### src/rtl/cpu_sequencer_pkg.sv
// Shared opcode constants, instruction field helpers and FSM state encoding
// for the mode-1 instruction sequencer.
package cpu_sequencer_pkg;

    localparam logic [2:0] OP_ADD  = 3'b000;
    localparam logic [2:0] OP_SUB  = 3'b001;
    localparam logic [2:0] OP_MUL  = 3'b010;
    localparam logic [2:0] OP_HALT = 3'b111;

    typedef enum logic [2:0] {
        S_IDLE      = 3'd0,
        S_FETCH     = 3'd1,
        S_ISSUE     = 3'd2,
        S_WAIT      = 3'd3,
        S_ADVANCE   = 3'd4,
        S_HALTED    = 3'd5
`ifdef SEQ_STEP_EN
        ,
        S_STEP_HOLD = 3'd6
`endif
    } state_t;

    function automatic logic [2:0] f_op(input logic [7:0] i);
        return i[7:5];
    endfunction

    function automatic logic [4:0] f_opd(input logic [7:0] i);
        return i[4:0];
    endfunction

    // Opcodes 011..110 do nothing but advance the PC.
    function automatic logic is_nop(input logic [2:0] op);
        return (op >= 3'b011) && (op <= 3'b110);
    endfunction

endpackage

### src/rtl/cpu_sequencer_tmo.sv
// Saturating ALU-wait timeout counter; expired flags the cycle the
// count reaches MAX while counting.
module seq_tmo_ctr #(
    parameter int MAX = 15
) (
    input  logic clock,
    input  logic reset,
    input  logic clr,
    input  logic en,
    output logic expired
);

    logic [7:0] cnt;

    assign expired = en && (cnt == 8'(MAX - 1));

    always_ff @(posedge clock or posedge reset) begin
        if (reset) begin
            cnt <= '0;
        end else if (clr) begin
            cnt <= '0;
        end else if (en && (cnt != 8'(MAX))) begin
            cnt <= cnt + 8'd1;
        end
    end

endmodule

### src/rtl/cpu_sequencer.sv
// Mode-1 instruction sequencer: fetch, decode, ALU handshake, PC advance.
// Define SEQ_STEP_EN to add the single-step port and STEP_HOLD state.
module cpu_sequencer
    import cpu_sequencer_pkg::*;
#(
    parameter int ACC_W   = 8,
    parameter int TMO_MAX = 15
) (
    input  logic             clock,
    input  logic             reset,
    input  logic             ena,
`ifdef SEQ_STEP_EN
    input  logic             step,
`endif
    input  logic [7:0]       instr_in,
    output logic             pc_adv,
    output logic             alu_valid,
    input  logic             alu_ready,
    output logic [2:0]       alu_op,
    output logic [ACC_W-1:0] alu_a,
    output logic [ACC_W-1:0] alu_b,
    input  logic             alu_done,
    input  logic [ACC_W-1:0] alu_result,
    output logic [ACC_W-1:0] acc_out,
    output logic             busy,
    output logic             halted,
    output logic             err
);

    state_t     state;
    state_t     nxt;
    logic [7:0] ir;
    logic       tmo_exp;

    assign alu_op = f_op(ir);
    assign alu_a  = acc_out;
    assign alu_b  = ACC_W'(f_opd(ir));

    seq_tmo_ctr #(
        .MAX(TMO_MAX)
    ) u_tmo (
        .clock  (clock),
        .reset  (reset),
        .clr    (state == S_ISSUE && alu_ready),
        .en     (state == S_WAIT),
        .expired(tmo_exp)
    );

    always_comb begin
        nxt = state;
        unique case (state)
            S_IDLE:    if (ena) nxt = S_FETCH;
            S_FETCH: begin
                if (f_op(instr_in) == OP_HALT)
                    nxt = S_HALTED;
                else if (is_nop(f_op(instr_in)))
                    nxt = S_ADVANCE;
                else
                    nxt = S_ISSUE;
            end
            S_ISSUE:   if (alu_ready) nxt = S_WAIT;
            S_WAIT:    if (alu_done || tmo_exp) nxt = S_ADVANCE;
`ifdef SEQ_STEP_EN
            S_ADVANCE: nxt = ena ? S_STEP_HOLD : S_IDLE;
            S_STEP_HOLD: begin
                if (!ena)
                    nxt = S_IDLE;
                else if (step)
                    nxt = S_FETCH;
            end
`else
            S_ADVANCE: nxt = ena ? S_FETCH : S_IDLE;
`endif
            S_HALTED:  nxt = S_HALTED;
            default:   nxt = S_IDLE;
        endcase
    end

    // Outputs are registered from the next state so they align with it.
    always_ff @(posedge clock or posedge reset) begin
        if (reset) begin
            state     <= S_IDLE;
            ir        <= '0;
            acc_out   <= '0;
            err       <= 1'b0;
            pc_adv    <= 1'b0;
            alu_valid <= 1'b0;
            busy      <= 1'b0;
            halted    <= 1'b0;
        end else begin
            state     <= nxt;
            pc_adv    <= (nxt == S_ADVANCE);
            alu_valid <= (nxt == S_ISSUE);
            busy      <= (nxt == S_FETCH) || (nxt == S_ISSUE) ||
                         (nxt == S_WAIT)  || (nxt == S_ADVANCE);
            halted    <= (nxt == S_HALTED);
            if (state == S_FETCH)
                ir <= instr_in;
            if (state == S_WAIT) begin
                if (alu_done)
                    acc_out <= alu_result;
                else if (tmo_exp)
                    err <= 1'b1;
            end
        end
    end

endmodule

### config.mk
export PLATFORM = asap7
export DESIGN_NAME = cpu_sequencer
export DESIGN_NICKNAME = d
export VERILOG_FILES = /design/src/rtl/cpu_sequencer_pkg.sv /design/src/rtl/cpu_sequencer_tmo.sv /design/src/rtl/cpu_sequencer.sv
export SDC_FILE = /design/constraint.sdc
export NUM_CORES = 1
export LEC_CHECK = 0
export CAP_MARGIN = 10
export CORE_MARGIN = 1.5
export CORE_UTILIZATION = 67
export CORNER = TC
export DETAILED_ROUTE_END_ITERATION = 10
export DONT_BUFFER_PORTS = 1
export PLACE_DENSITY = 0.85
export SLEW_MARGIN = 30
export SYNTH_ARGS = -nofsm -noshare
export SYNTH_HDL_FRONTEND = slang
export SYNTH_HIERARCHICAL = 1
export SYNTH_MINIMUM_KEEP_SIZE = 0
export SYNTH_SLANG_ARGS = --single-unit
### constraint.sdc
# times in ps, capacitances in fF
create_clock -name clock -period 490 [get_ports clock]
set_input_delay 49 -clock clock [delete_from_list [all_inputs] [get_ports clock]]
set_output_delay 49 -clock clock [all_outputs]
set_load 5 [all_outputs]
* Yosys cells after proc, flatten, opt, wreduce, memory -nomap -nowiden
Index checks and enable logic that the tools add are counted.
Cells by class: $add $sub $neg 1, magnitude comparators 2, equality and inequality tests 13, mux-type cells 9, bitwise logic cells 1, reduce and logical (&&, ||, !) cells 12
Operators with widths (number):
- one-hot mux 3 bit (6 select lines) | 1
- two-way mux 8 bit | 2
- equality test 3 bit (second input constant) | 5
- two-way mux 3 bit | 5
- equality test 3 x 2 -> 1 bit (second input constant) | 4
- adder 8 x 1 -> 8 bit (second input constant) | 1
- equality test 8 x 4 -> 1 bit (second input constant) | 1
- inequality test 8 x 4 -> 1 bit (second input constant) | 1
- equality test 3 x 1 -> 1 bit (second input constant) | 2
- logical AND 1 bit | 4
- logical OR 1 bit | 4
- greater-or-equal comparator 3 x 2 -> 1 bit (second input constant) | 1
- <= comparator 3 bit (second input constant) | 1
- zero test 3 bit | 1
- AND reduction 3 bit | 1
- AND reduction 2 bit | 1
- nonzero test 2 bit | 1
- two-way mux 1 bit | 1
- inverter 1 bit | 1
Storage, ports and cells: flip-flop bits (word level) 32, input bits 21, output and inout port bits 32, word-level logic and storage cells 47

* Depth between registers and ports, before layout
Gate-level depths: netlist (run 1).
depth in word-level cells 9, mapped depth 11, depth with buffers taken out 8

* Modules after synthesis
Netlist (run 1), hierarchy kept.
Modules (own cells, without submodules):
- cpu_sequencer | instances 1, cells each 130, area each 17.758 µm², sequential area each 9.098 µm²
- seq_tmo_ctr | instances 1, cells each 43, area each 6.284 µm², sequential area each 3.033 µm²

* Worst setup path after synthesis (run 1)
No wires, ideal clock.
path type reg2reg, start point register state[1], end point register busy, setup time 21.0 ps, arrival time 311.3 ps, required time 469.0 ps, path slack 157.7 ps, stages on the path, launching flop included 11, buffers on the path 2, clock period less this slack 332.3 ps, cells stage by stage DFFASRHQNx1 INVx1 AND3x4 BUFx3 AND5x1 OR2x2 OAI21x1 AO32x1 BUFx6f AND2x4 NOR2x2
On the way: word-level cells in the longest chain between the ends 9, elaborated cells on any way between the ends 19, those cells by class eq/ne (9); mux (4); reduce/logical (6)
Ends and longest elaborated chain:
- start: declaration | line cpu_sequencer.sv:30 | state_t state;
- start signal: assignment | line cpu_sequencer.sv:91 | state <= nxt;
- equality test 3 x 2 -> 1 bit * | line cpu_sequencer.sv:45 | .en (state == S_WAIT),
- logical AND 1 bit * | line cpu_sequencer_tmo.sv:15 | assign expired = en && (cnt == 8'(MAX - 1));
- named net tmo_exp | line cpu_sequencer.sv:33 | logic tmo_exp;
- logical OR 1 bit * | line cpu_sequencer.sv:62 | S_WAIT: if (alu_done || tmo_exp) nxt = S_ADVANCE;
- two-way mux 3 bit * | line cpu_sequencer.sv:62
- one-hot mux 3 bit (6 select lines) * | line cpu_sequencer.sv:51 | unique case (state)
- named net nxt[0] | line cpu_sequencer.sv:31 | state_t nxt;
- equality test 3 x 1 -> 1 bit or equality test 3 x 2 -> 1 bit (tied branches) | line cpu_sequencer.sv:94 | busy <= (nxt == S_FETCH) || (nxt == S_ISSUE) ||
- logical OR 1 bit (2 in a row) | line cpu_sequencer.sv:94
- logical OR 1 bit * | line cpu_sequencer.sv:95 | (nxt == S_WAIT) || (nxt == S_ADVANCE);
- end signal: assignment | line cpu_sequencer.sv:94
- end: declaration | line cpu_sequencer.sv:25 | output logic busy,
Mark *: on every way through the listed nets, which the timed path passes. The rest lies on a longest branch. A chain may end at the register's enable or synchronous reset.

* Worst setup path after layout (run 1)
start point register state[0], end point register busy
On the way: word-level cells in the longest chain between the ends 9, elaborated cells on any way between the ends 19, those cells by class eq/ne (9); mux (4); reduce/logical (6)
Ends and longest elaborated chain (line):
- equality test 3 x 2 -> 1 bit * | cpu_sequencer.sv:45
- logical AND 1 bit * | cpu_sequencer_tmo.sv:15
- named net tmo_exp | cpu_sequencer.sv:33
- logical OR 1 bit * | cpu_sequencer.sv:62
- two-way mux 3 bit * | cpu_sequencer.sv:62
- one-hot mux 3 bit (6 select lines) * | cpu_sequencer.sv:51
- equality test 3 x 1 -> 1 bit or equality test 3 x 2 -> 1 bit (tied branches) | cpu_sequencer.sv:94
- logical OR 1 bit (2 in a row) | cpu_sequencer.sv:94
- logical OR 1 bit * | cpu_sequencer.sv:95
Marks and branches as above.

==> results of run 1 <==
-- final cells by class --
type	count	area [µm²]	area share (%)
clock buffers	7	0.714	2.63
multi-input cells	83	8.54	31.5
clock inverters	1	0.0729	0.269
well taps	42	1.22	4.52
repair buffers	17	1.24	4.57
flip-flops and latches	32	12.1	44.7
inverters	37	1.66	6.13
tie cells	35	1.53	5.65
-- final timing paths --
path / start / endpoint / slack, ps
worst max-delay path: state[0]$_DFF_PP0_ / busy$_DFF_PP0_ / 142
worst min-delay path: reset / u_tmo/cnt[2]$_DFFE_PP0P_ / 4
worst max register to register: state[0]$_DFF_PP0_ / busy$_DFF_PP0_ / 142
worst min register to register: ir[6]$_DFFE_PP0P_ / ir[6]$_DFFE_PP0P_ / 69
max in group asynchronous: reset / acc_out[6]$_DFFE_PP0P_ / 426
min in group clock: alu_done / acc_out[0]$_DFFE_PP0P_ / 13
-- cells in the final DEF (no fill, tap or decap) --
master	instances
INVx1	36
TIEHIx1	32
AND3x1	4
NOR2x1	3
NAND2x1	13
DFFASRHQNx1	32
AND5x1	1
AND4x1	3
AOI221x1	1
AO21x1	12
OA211x2	1
BUFx2	22
AOI211x1	1
BUFx8	2
INVx4	1
AND2x2	3
XOR2x2	2
AO32x1	2
INVx3	1
AOI21x1	4
OR5x1	1
TIELOx1	3
OR2x2	3
OR4x1	1
OA21x2	17
NOR2x2	1
NOR3x1	1
OAI21x1	2
OR3x1	5
AND3x4	1
AND2x4	1
-- power groups by stage --
stage	combinational (mW)	sequential, mW	clock (mW)
floorplan	0.221	0.146	0
global placement	0.200	0.151	0
detailed placement	0.203	0.152	0
CTS	0.206	0.149	0.0509
global route	0.213	0.151	0.0532
finish	0.205	0.149	0.0504
-- registers in the layout (all words and copies together), names as in the netlist --
signal     flops
state          3
acc_out        8
pc_adv         1
halted         1
u_tmo/cnt      8
alu_valid      1
err            1
busy           1
ir             8
-- per-stage QoR --
| stage | instances | hold WS [ps] | total power, mW | util, % | setup WS [ps] |
|---|---|---|---|---|---|
| global route | 254 | 2.58 | 0.418 | 80.5 | 136 |
| CTS | 254 | 4.33 | 0.406 | 80.5 | 144 |
| detailed placement | 229 | 48.7 | 0.354 | 74.5 | 144 |
| finish | 254 | 4.01 | 0.404 | 80.5 | 142 |
| global placement | 229 | 47.8 | 0.350 | 74.5 | 154 |
| floorplan | 205 | 44.6 | 0.367 | - | 158 |
-- layer usage --
layer | up-vias | global-route usage (%) | routed length (µm)
M7 | - | 0 | 0
M5 | 0 | 2.81 | 23
M6 | 0 | 0 | 0
M4 | 37 | 4.17 | 55
M1 | 574 | - | -
M3 | 120 | 13.0 | 199
M2 | 820 | 12.1 | 132
-- what timing repair did --
item | CTS | global route
hold endpoints to repair | 24 | 0
hold buffers | 17 | 0
endpoints found under the setup margin | 0 | 0
-- critical path, cell delays in order (launching register included) --
cell	delay [ps]
DFFASRHQNx1	95
INVx4	20
AND3x4	41
AND5x1	45
OR2x2	26
OAI21x1	10
AO32x1	51
AND2x4	32
NOR2x2	10
-- logic make-up (layout without fill, tap and decap cells) --
family,Yosys count,in the layout,share of synthesized area (%)
AOI/OAI and AO/OA,40,40,17.5
xor gates and xnor gates,2,2,1.33
buffers and inverters,55,62,13.5
DFF,32,32,50.5
other,3,35,0.546
and+or+nand+nor,41,41,16.7
-- cells in the mapped netlist (all sizes together) --
| cell type | instances |
|---|---|
| INV | 37 |
| DFFASRHQN | 32 |
| BUF | 18 |
| OA21 | 17 |
| NAND2 | 13 |
| AO21 | 12 |
| AND3 | 5 |
| OR3 | 5 |
| AND2 | 4 |
| AOI21 | 4 |
| NOR2 | 4 |
| AND4 | 3 |
| OR2 | 3 |
| AO32 | 2 |
| OAI21 | 2 |
| TIEHI | 2 |
| XOR2 | 2 |
| AND5 | 1 |
| AOI211 | 1 |
| AOI221 | 1 |
| NOR3 | 1 |
| OA211 | 1 |
| OR4 | 1 |
| OR5 | 1 |
| TIELO | 1 |
==> impl_metrics.yaml, run 1 <==
outcome:
  status: "complete, no violations"
power:
  p_per_area_nw_per_um2: 14900
  seqPwrFrac_pct: 36.9
  clockPowerShare_pct: 12.5
  total_leakage_power_nw: 16.3
  combPwrFrac_pct: 50.6
  vdd_drop_max_uv: 5150
  swShare_pct: 46.4
  intPower_mw: 0.217
  power_switching_mw: 0.188
synthesis:
  ys_seq_elements: 32
  synth_area_um2: 24.0
  yosysWarnings: 33
  avgSynthCellArea_um2: 0.139
  synthCells: 173
  synth_area_leaders: "DFFASRHQNx1, OA21x2, INVx1"
  yosysSeqAreaShare_pct: 50.5
  yosysTopAreaCell: "DFFASRHQNx1"
  synth_top_area_share_pct: 50.5
  ys_types: 31
clock_network:
  path_clk_slew_ps: 30
  cts_tree: "done"
  cts_resized: 0
  cts_buffers: 5
  clk_path_buf_depth: 2
  postCtsSetupRepairBufs: 0
  cts_root_buf: "BUFx2"
  htreeDepth: 2
  cts.sinks: 32
  clk_latency_ps: 51
floorplanning:
  die_w_um: 8.99
  die_y_um: 8.99
  core_um2: 33.7
  dieArea_um2: 80.8
  io_pins: 53
  start_util_pct: 71.4
  fp-row-count: 21
sta:
  slew_viol_final: 0
  finalHoldViolations: 0
  rsz0062_at_grt: "no"
  tns_ps: 0
  setup_violations: 0
  fmax_mhz: 2870
  fin_crit_sh_pct: 71.0
  finalCriticalPeriod_ps: 348
  slew_headroom_pct: 36.0
  fin_skew_ps: 4.98
  tightest_slew_ps: 205
layout:
  nNetsFinal: 232
  area_growth_pct: 12.8
  diodes: 0
  drive_above_1_share_pct: 25.9
  fillers: 157
  final_area_um2: 27.1
route:
  antenna_left: 0
  dr_total_vias: 1551
  routed_wl_um: 410
  vias_per_cell: 6.11
  wl_per_cell_um: 1.61
  drc: 0
  drt_first_pass_iters: 3
  drt_iter0_markers: 13
global_routing:
  grtUsageTotal_pct: 6.51
  grt_pass1_wl_um: 655
  overflow: 0
  grt_pass1_vias: 1482
  grt_max_degree: 25
worst_setup_path:
  worstSetupPathType: "flop to flop"
  worstPathMaxFanout: 17
  cp-start-kind: "flop"
  cp-end-kind: "flop"
  crit_required_ps: 528
  crit_arrival_ps: 386
  worst_r2r_path_depth: 8
place:
  port_buffers: 0
  gp_congestion: 0.538
  place_area_um2: 25.1
  dp_hpwl_um: 314
job:
  drv_cap: 0
min_path:
  hp-class: "input pin to asynchronous set/reset pin"
(Power assumes the default switching activity.)
==> inputs of run 2 (changes only) <==
--- a/config.mk
+++ b/config.mk
@@ -7,11 +7,11 @@
 export LEC_CHECK = 0
 export CAP_MARGIN = 10
 export CORE_MARGIN = 1.5
-export CORE_UTILIZATION = 67
+export CORE_UTILIZATION = 62
 export CORNER = TC
 export DETAILED_ROUTE_END_ITERATION = 10
 export DONT_BUFFER_PORTS = 1
-export PLACE_DENSITY = 0.85
+export PLACE_DENSITY = 0.79
 export SLEW_MARGIN = 30
 export SYNTH_ARGS = -nofsm -noshare
 export SYNTH_HDL_FRONTEND = slang
==> constraint.sdc (replaced) <==
# times in ps, capacitances in fF
create_clock -name clock -period 355 [get_ports clock]
set_input_delay 35.5 -clock clock [delete_from_list [all_inputs] [get_ports clock]]
set_output_delay 35.5 -clock clock [all_outputs]
set_load 5 [all_outputs]
==> run 2 against run 1 <==
  * Utilization shrank 5.8 points
  * Sequential share of layout area shrank 0.73 points
  * First-iteration DRC count grew to 3.2 times the previous value
  * Hold slack lost 1.3 ps
  * Clock-buffer cell count is the same
  * Critical endpoint is now u_tmo/cnt[7]$_DFFE_PP0P_
  * Largest cell class unchanged
  * Largest power group unchanged
  * Highest routed layer unchanged
==> impl_metrics.yaml, run 2 (same netlist as run 1, synthesis figures left out) <==
outcome:
  status: "complete, no violations"
worst_setup_path:
  critical_path.most_common_cell: "INVx1"
  slowest_delay_ps: 72
  crit_chain: "INVx1, AND3x4, BUFx3, INVx1, OR5x1, XOR2x2, AND2x2"
  cp-start-kind: "flop"
  crit_buf_inv: 3
  crit_arrival_ps: 357
  worstPathMaxFanout: 16
  cp-end-kind: "flop"
  slowest_stage: "DFFASRHQNx1"
  worstSetupPathType: "flop to flop"
  crit_family: "simple AND/OR/NAND/NOR gates"
  crit_required_ps: 388
place:
  gp_congestion: 0.538
  place_area_um2: 25.3
  port_buffers: 0
  dp_hpwl_um: 305
  dp_cells: 233
route:
  antenna_left: 0
  wl_m4_um: 49
  drc: 0
  vias_per_cell: 6.05
  m2Wirelength_um: 154
  drt_first_pass_iters: 3
  routed_wl_um: 407
  dr_wl_m3_um: 176
  wl_per_cell_um: 1.55
  dr_total_vias: 1584
  drt_iter0_markers: 42
layout:
  largest_registers: "acc_out: 8 flops, ir: 8 flops, u_tmo/cnt: 8 flops"
  final_cells: 262
  nNetsFinal: 239
  final_cell_mix: "INVx1, DFFASRHQNx1, TIEHIx1"
  area_growth_pct: 14.7
  fillers: 182
  diodes: 0
  seqCellArea_um2: 12.1
  drive_above_1_share_pct: 28.0
  final_area_um2: 27.6
  multi_input_area_um2: 8.54
  final_common_cell: "INVx1"
global_routing:
  m3_usage_pct: 11.0
  grt_max_degree: 25
  grt_pass1_vias: 1513
  grt_pass1_wl_um: 689
  grt.busiest_layer: "M2"
  grtUsageTotal_pct: 6.11
  grtUsagem2_pct: 13.1
  m4_usage_pct: 3.12
  overflow: 0
floorplanning:
  start_util_pct: 65.2
  fp-row-count: 22
  io_pins: 53
  core_um2: 36.9
  die_y_um: 9.23
  dieArea_um2: 85.1
  die_w_um: 9.23
clock_network:
  cts.sinks: 32
  htreeDepth: 2
  clk_latency_ps: 50
  cts_root_buf: "BUFx2"
  cts_buffers: 5
  clk_path_buf_depth: 2
  postCtsSetupRepairBufs: 0
  path_clk_slew_ps: 29
  cts_resized: 0
  hold_buffers: 20
  cts_tree: "done"
sta:
  fmax_mhz: 3080
  setup_violations: 0
  slew_headroom_pct: 37.0
  tns_ps: 0
  rsz0062_at_grt: "no"
  fin_crit_sh_pct: 91.4
  finalCriticalPeriod_ps: 325
  tightest_slew_ps: 202
  fin_skew_ps: 4.37
  finalHoldViolations: 0
  slew_viol_final: 0
power:
  total_leakage_power_nw: 16.7
  p_per_area_nw_per_um2: 20200
  power_mw: 0.558
  vdd_drop_max_uv: 7390
job:
  drv_cap: 0
min_path:
  hp-class: "input pin to asynchronous set/reset pin"
==> run 2: changes by cell type in the layout (fill, tap and decap cells not counted), sizes merged <==
cell	before	now
BUF	24	31
INV	38	37
==> run 2: worst reg2reg max path: cells and delay by family (launching register included) <==
family	cells	stage delay, ps
xor gates and xnor gates	1	37
and+or+nand+nor	3	109
buffers and inverters	3	90
DFF	1	72
==> run 2: per-layer routing <==
metal | vias to the layer above | part of all wire, %
M2 | 830 | 38
M4 | 41 | 12
M6 | 0 | 0
M7 | - | 0
M3 | 126 | 43
M1 | 587 | -
M5 | 0 | 6.4
==> run 2: path summary, 6_finish.rpt <==
check / start / to / slack, ps / depth (start not counted)
worst max-delay path: state[1]$_DFF_PP0_ / u_tmo/cnt[7]$_DFFE_PP0P_ / 30 / 7
worst min-delay path: reset / u_tmo/cnt[4]$_DFFE_PP0P_ / 3 / 3
worst max register to register: state[1]$_DFF_PP0_ / u_tmo/cnt[7]$_DFFE_PP0P_ / 30 / 7
worst min register to register: ir[6]$_DFFE_PP0P_ / ir[6]$_DFFE_PP0P_ / 70 / 2
max in group asynchronous: reset / state[2]$_DFF_PP0_ / 305 / 1
min in group clock: alu_result[1] / acc_out[1]$_DFFE_PP0P_ / 4 / 2
==> run 2: power by group <==
group          internal [mW]  switching, mW  total (mW)
Combinational          0.101          0.192       0.293
Clock                 0.0288         0.0329      0.0617
Sequential             0.170         0.0329       0.203
Total                  0.300          0.257       0.558
==> run 2: final cells by class <==
type,instances,area share (%)
Multi-Input combinational cell,83,31.0
Inverter,37,6.03
Sequential cell,32,44.0
Tie cell,35,5.55
Timing Repair Buffer,24,6.45
Clock buffer,7,2.33
Tap cell,44,4.65
==> run 2: per-stage QoR <==
step	hold slack (ps)	util, %	worst slack [ps]
after global placement	34.4	68.7	46.1
after global routing	0.0476	74.7	21.9
after CTS	0.0366	74.3	33.4
after detailed placement	35.1	68.7	40.6
final	2.71	74.7	30.4
after floorplan	31.1	-	22.7
==> inputs of run 3 (changes only) <==
--- a/config.mk
+++ b/config.mk
@@ -6,7 +6,6 @@
 export NUM_CORES = 1
 export LEC_CHECK = 0
 export CAP_MARGIN = 10
-export CORE_MARGIN = 1.5
 export CORE_UTILIZATION = 62
 export CORNER = TC
 export DETAILED_ROUTE_END_ITERATION = 10
==> run 3 against run 2 <==
  * Combinational power barely moved
  * Global-route usage up 1.9 points
  * Sequential cell count did not move
  * Clock-buffer cell count is 1 higher
  * Sequential power about the same
  * Sequential share of layout area fell by 0.87 points
  * Cell count up 2.3%
  * Hold slack better by 1.1 ps
  * Die area fell by 21%
  * Design area grew 2.0%
==> impl_metrics.yaml, run 3 (same netlist as run 1, synthesis figures left out) <==
outcome:
  status: "complete, no violations"
layout:
  final_cell_mix: "INVx1, DFFASRHQNx1, TIEHIx1, BUFx2, OA21x2"
  nNetsFinal: 244
  final_area_um2: 28.1
  utilization_pct: 76.9
  fillers: 183
  largest_registers: "acc_out: 8 flops, ir: 8 flops, u_tmo/cnt: 8 flops"
  diodes: 0
  final_common_cell: "INVx1"
  drive_above_1_share_pct: 29.9
  area_growth_pct: 17.0
  final_cells: 268
clock_network:
  clk_path_buf_depth: 2
  htreeDepth: 2
  cts_buffers: 5
  cts_root_buf: "BUFx2"
  postCtsSetupRepairBufs: 0
  clk_latency_ps: 50
  cts_resized: 0
  cts.sinks: 32
  path_clk_slew_ps: 28
  cts_tree: "done"
power:
  power_switching_mw: 0.259
  intPower_mw: 0.299
  clockPowerShare_pct: 11.3
  combPwrFrac_pct: 52.3
  vdd_drop_max_uv: 6820
  p_per_area_nw_per_um2: 19800
  swShare_pct: 46.4
  total_leakage_power_nw: 17.4
  power_mw: 0.557
  seqPwrFrac_pct: 36.5
min_path:
  hp-class: "input pin to flop"
  hold_path_startpoint: "alu_result[0]"
worst_setup_path:
  endpoint: "u_tmo/cnt[7]$_DFFE_PP0P_"
  r2r_start: "state[1]$_DFF_PP0_"
  worstPathMaxFanout: 16
  crit_arrival_ps: 357
  r2r_setup_slack_ps: 33
  worstSetupPathType: "flop to flop"
  r2r_end: "u_tmo/cnt[7]$_DFFE_PP0P_"
  crit_required_ps: 390
  cp-start-kind: "flop"
  critPathLaunch: "state[1]$_DFF_PP0_"
  worst_r2r_path_depth: 7
  cp-end-kind: "flop"
sta:
  fin_crit_sh_pct: 90.7
  fin_skew_ps: 4.76
  rsz0062_at_grt: "no"
  finalCriticalPeriod_ps: 322
  whs_ps: 3.77
  slew_viol_final: 0
  slew_headroom_pct: 57.6
  finalHoldViolations: 0
  fmax_mhz: 3100
  tightest_slew_ps: 136
  setup_slack_ps: 32.8
  tns_ps: 0
  setup_violations: 0
route:
  dr_total_vias: 1600
  wl_per_cell_um: 1.59
  routed_wl_um: 425
  drt_first_pass_iters: 4
  antenna_left: 0
  vias_per_cell: 5.97
  drc: 0
  drt_iter0_markers: 51
place:
  place_area_um2: 25.3
  place_ws_ps: 38.8
  port_buffers: 0
  dp_hpwl_um: 301
  dp_cells: 233
  gp_congestion: 0.538
floorplanning:
  start_util_pct: 65.7
  die_y_um: 8.23
  dieArea_um2: 67.7
  core_um2: 36.6
  io_pins: 53
  die_w_um: 8.23
  fp-row-count: 22
global_routing:
  grt_pass1_wl_um: 682
  grtUsageTotal_pct: 8.05
  overflow: 0
  grt_pass1_vias: 1527
  grt_max_degree: 25
job:
  drv_cap: 0
## run 3: cell count changes in the layout (fill, tap and decap cells not counted)
cell,before,now
BUFx2,28,32
BUFx6f,0,2
BUFx10,1,0
BUFx8,0,1
## run 3: what timing repair did
action                                  in CTS  in global routing
hold buffers                                19                  6
hold endpoints to repair                    24                 17
endpoints found under the setup margin       0                  0
## run 3: power by group through the flow
stage	clock network, mW	registers (mW)	logic, mW
5_1_grt	0.0659	0.206	0.304
2_1_floorplan	0	0.201	0.305
4_1_cts	0.0630	0.203	0.289
3_3_place_gp	0	0.205	0.281
6_report	0.0627	0.203	0.292
3_5_place_dp	0	0.207	0.285
## run 3: worst min-delay path by stage
stage	endpoint	cells past startpoint
after detailed placement	u_tmo/cnt[7]$_DFFE_PP0P_	1
after CTS	acc_out[4]$_DFFE_PP0P_	2
after global placement	u_tmo/cnt[7]$_DFFE_PP0P_	1
after floorplan	u_tmo/cnt[0]$_DFFE_PP0P_	1
after global routing	ir[6]$_DFFE_PP0P_	2
final	acc_out[0]$_DFFE_PP0P_	2
## run 3: cell type report
class / instances / area (µm²) / area share, %
Clock buffer: 8 / 0.685 / 2.44
Multi-Input combinational cell: 83 / 8.54 / 30.4
Timing Repair Buffer: 29 / 2.29 / 8.14
Tie cell: 35 / 1.53 / 5.44
Sequential cell: 32 / 12.1 / 43.1
Inverter: 37 / 1.66 / 5.91
Tap cell: 44 / 1.28 / 4.56
## run 3: critical path, stage by stage (launching register included)
cell         delay (ps)
DFFASRHQNx1          72
INVx1                29
AND3x4               33
BUFx3                32
INVx1                27
OR5x1                57
XOR2x2               37
AND2x2               19
## run 3: routing by layer
metal  vias up  routed length (µm)  GRT usage, %
M7           -                   0             0
M6           0                   0             0
M5           0                  22          3.61
M4          36                  57          4.79
M3         141                 203          15.4
M2         825                 142          16.1
M1         598                   -             -
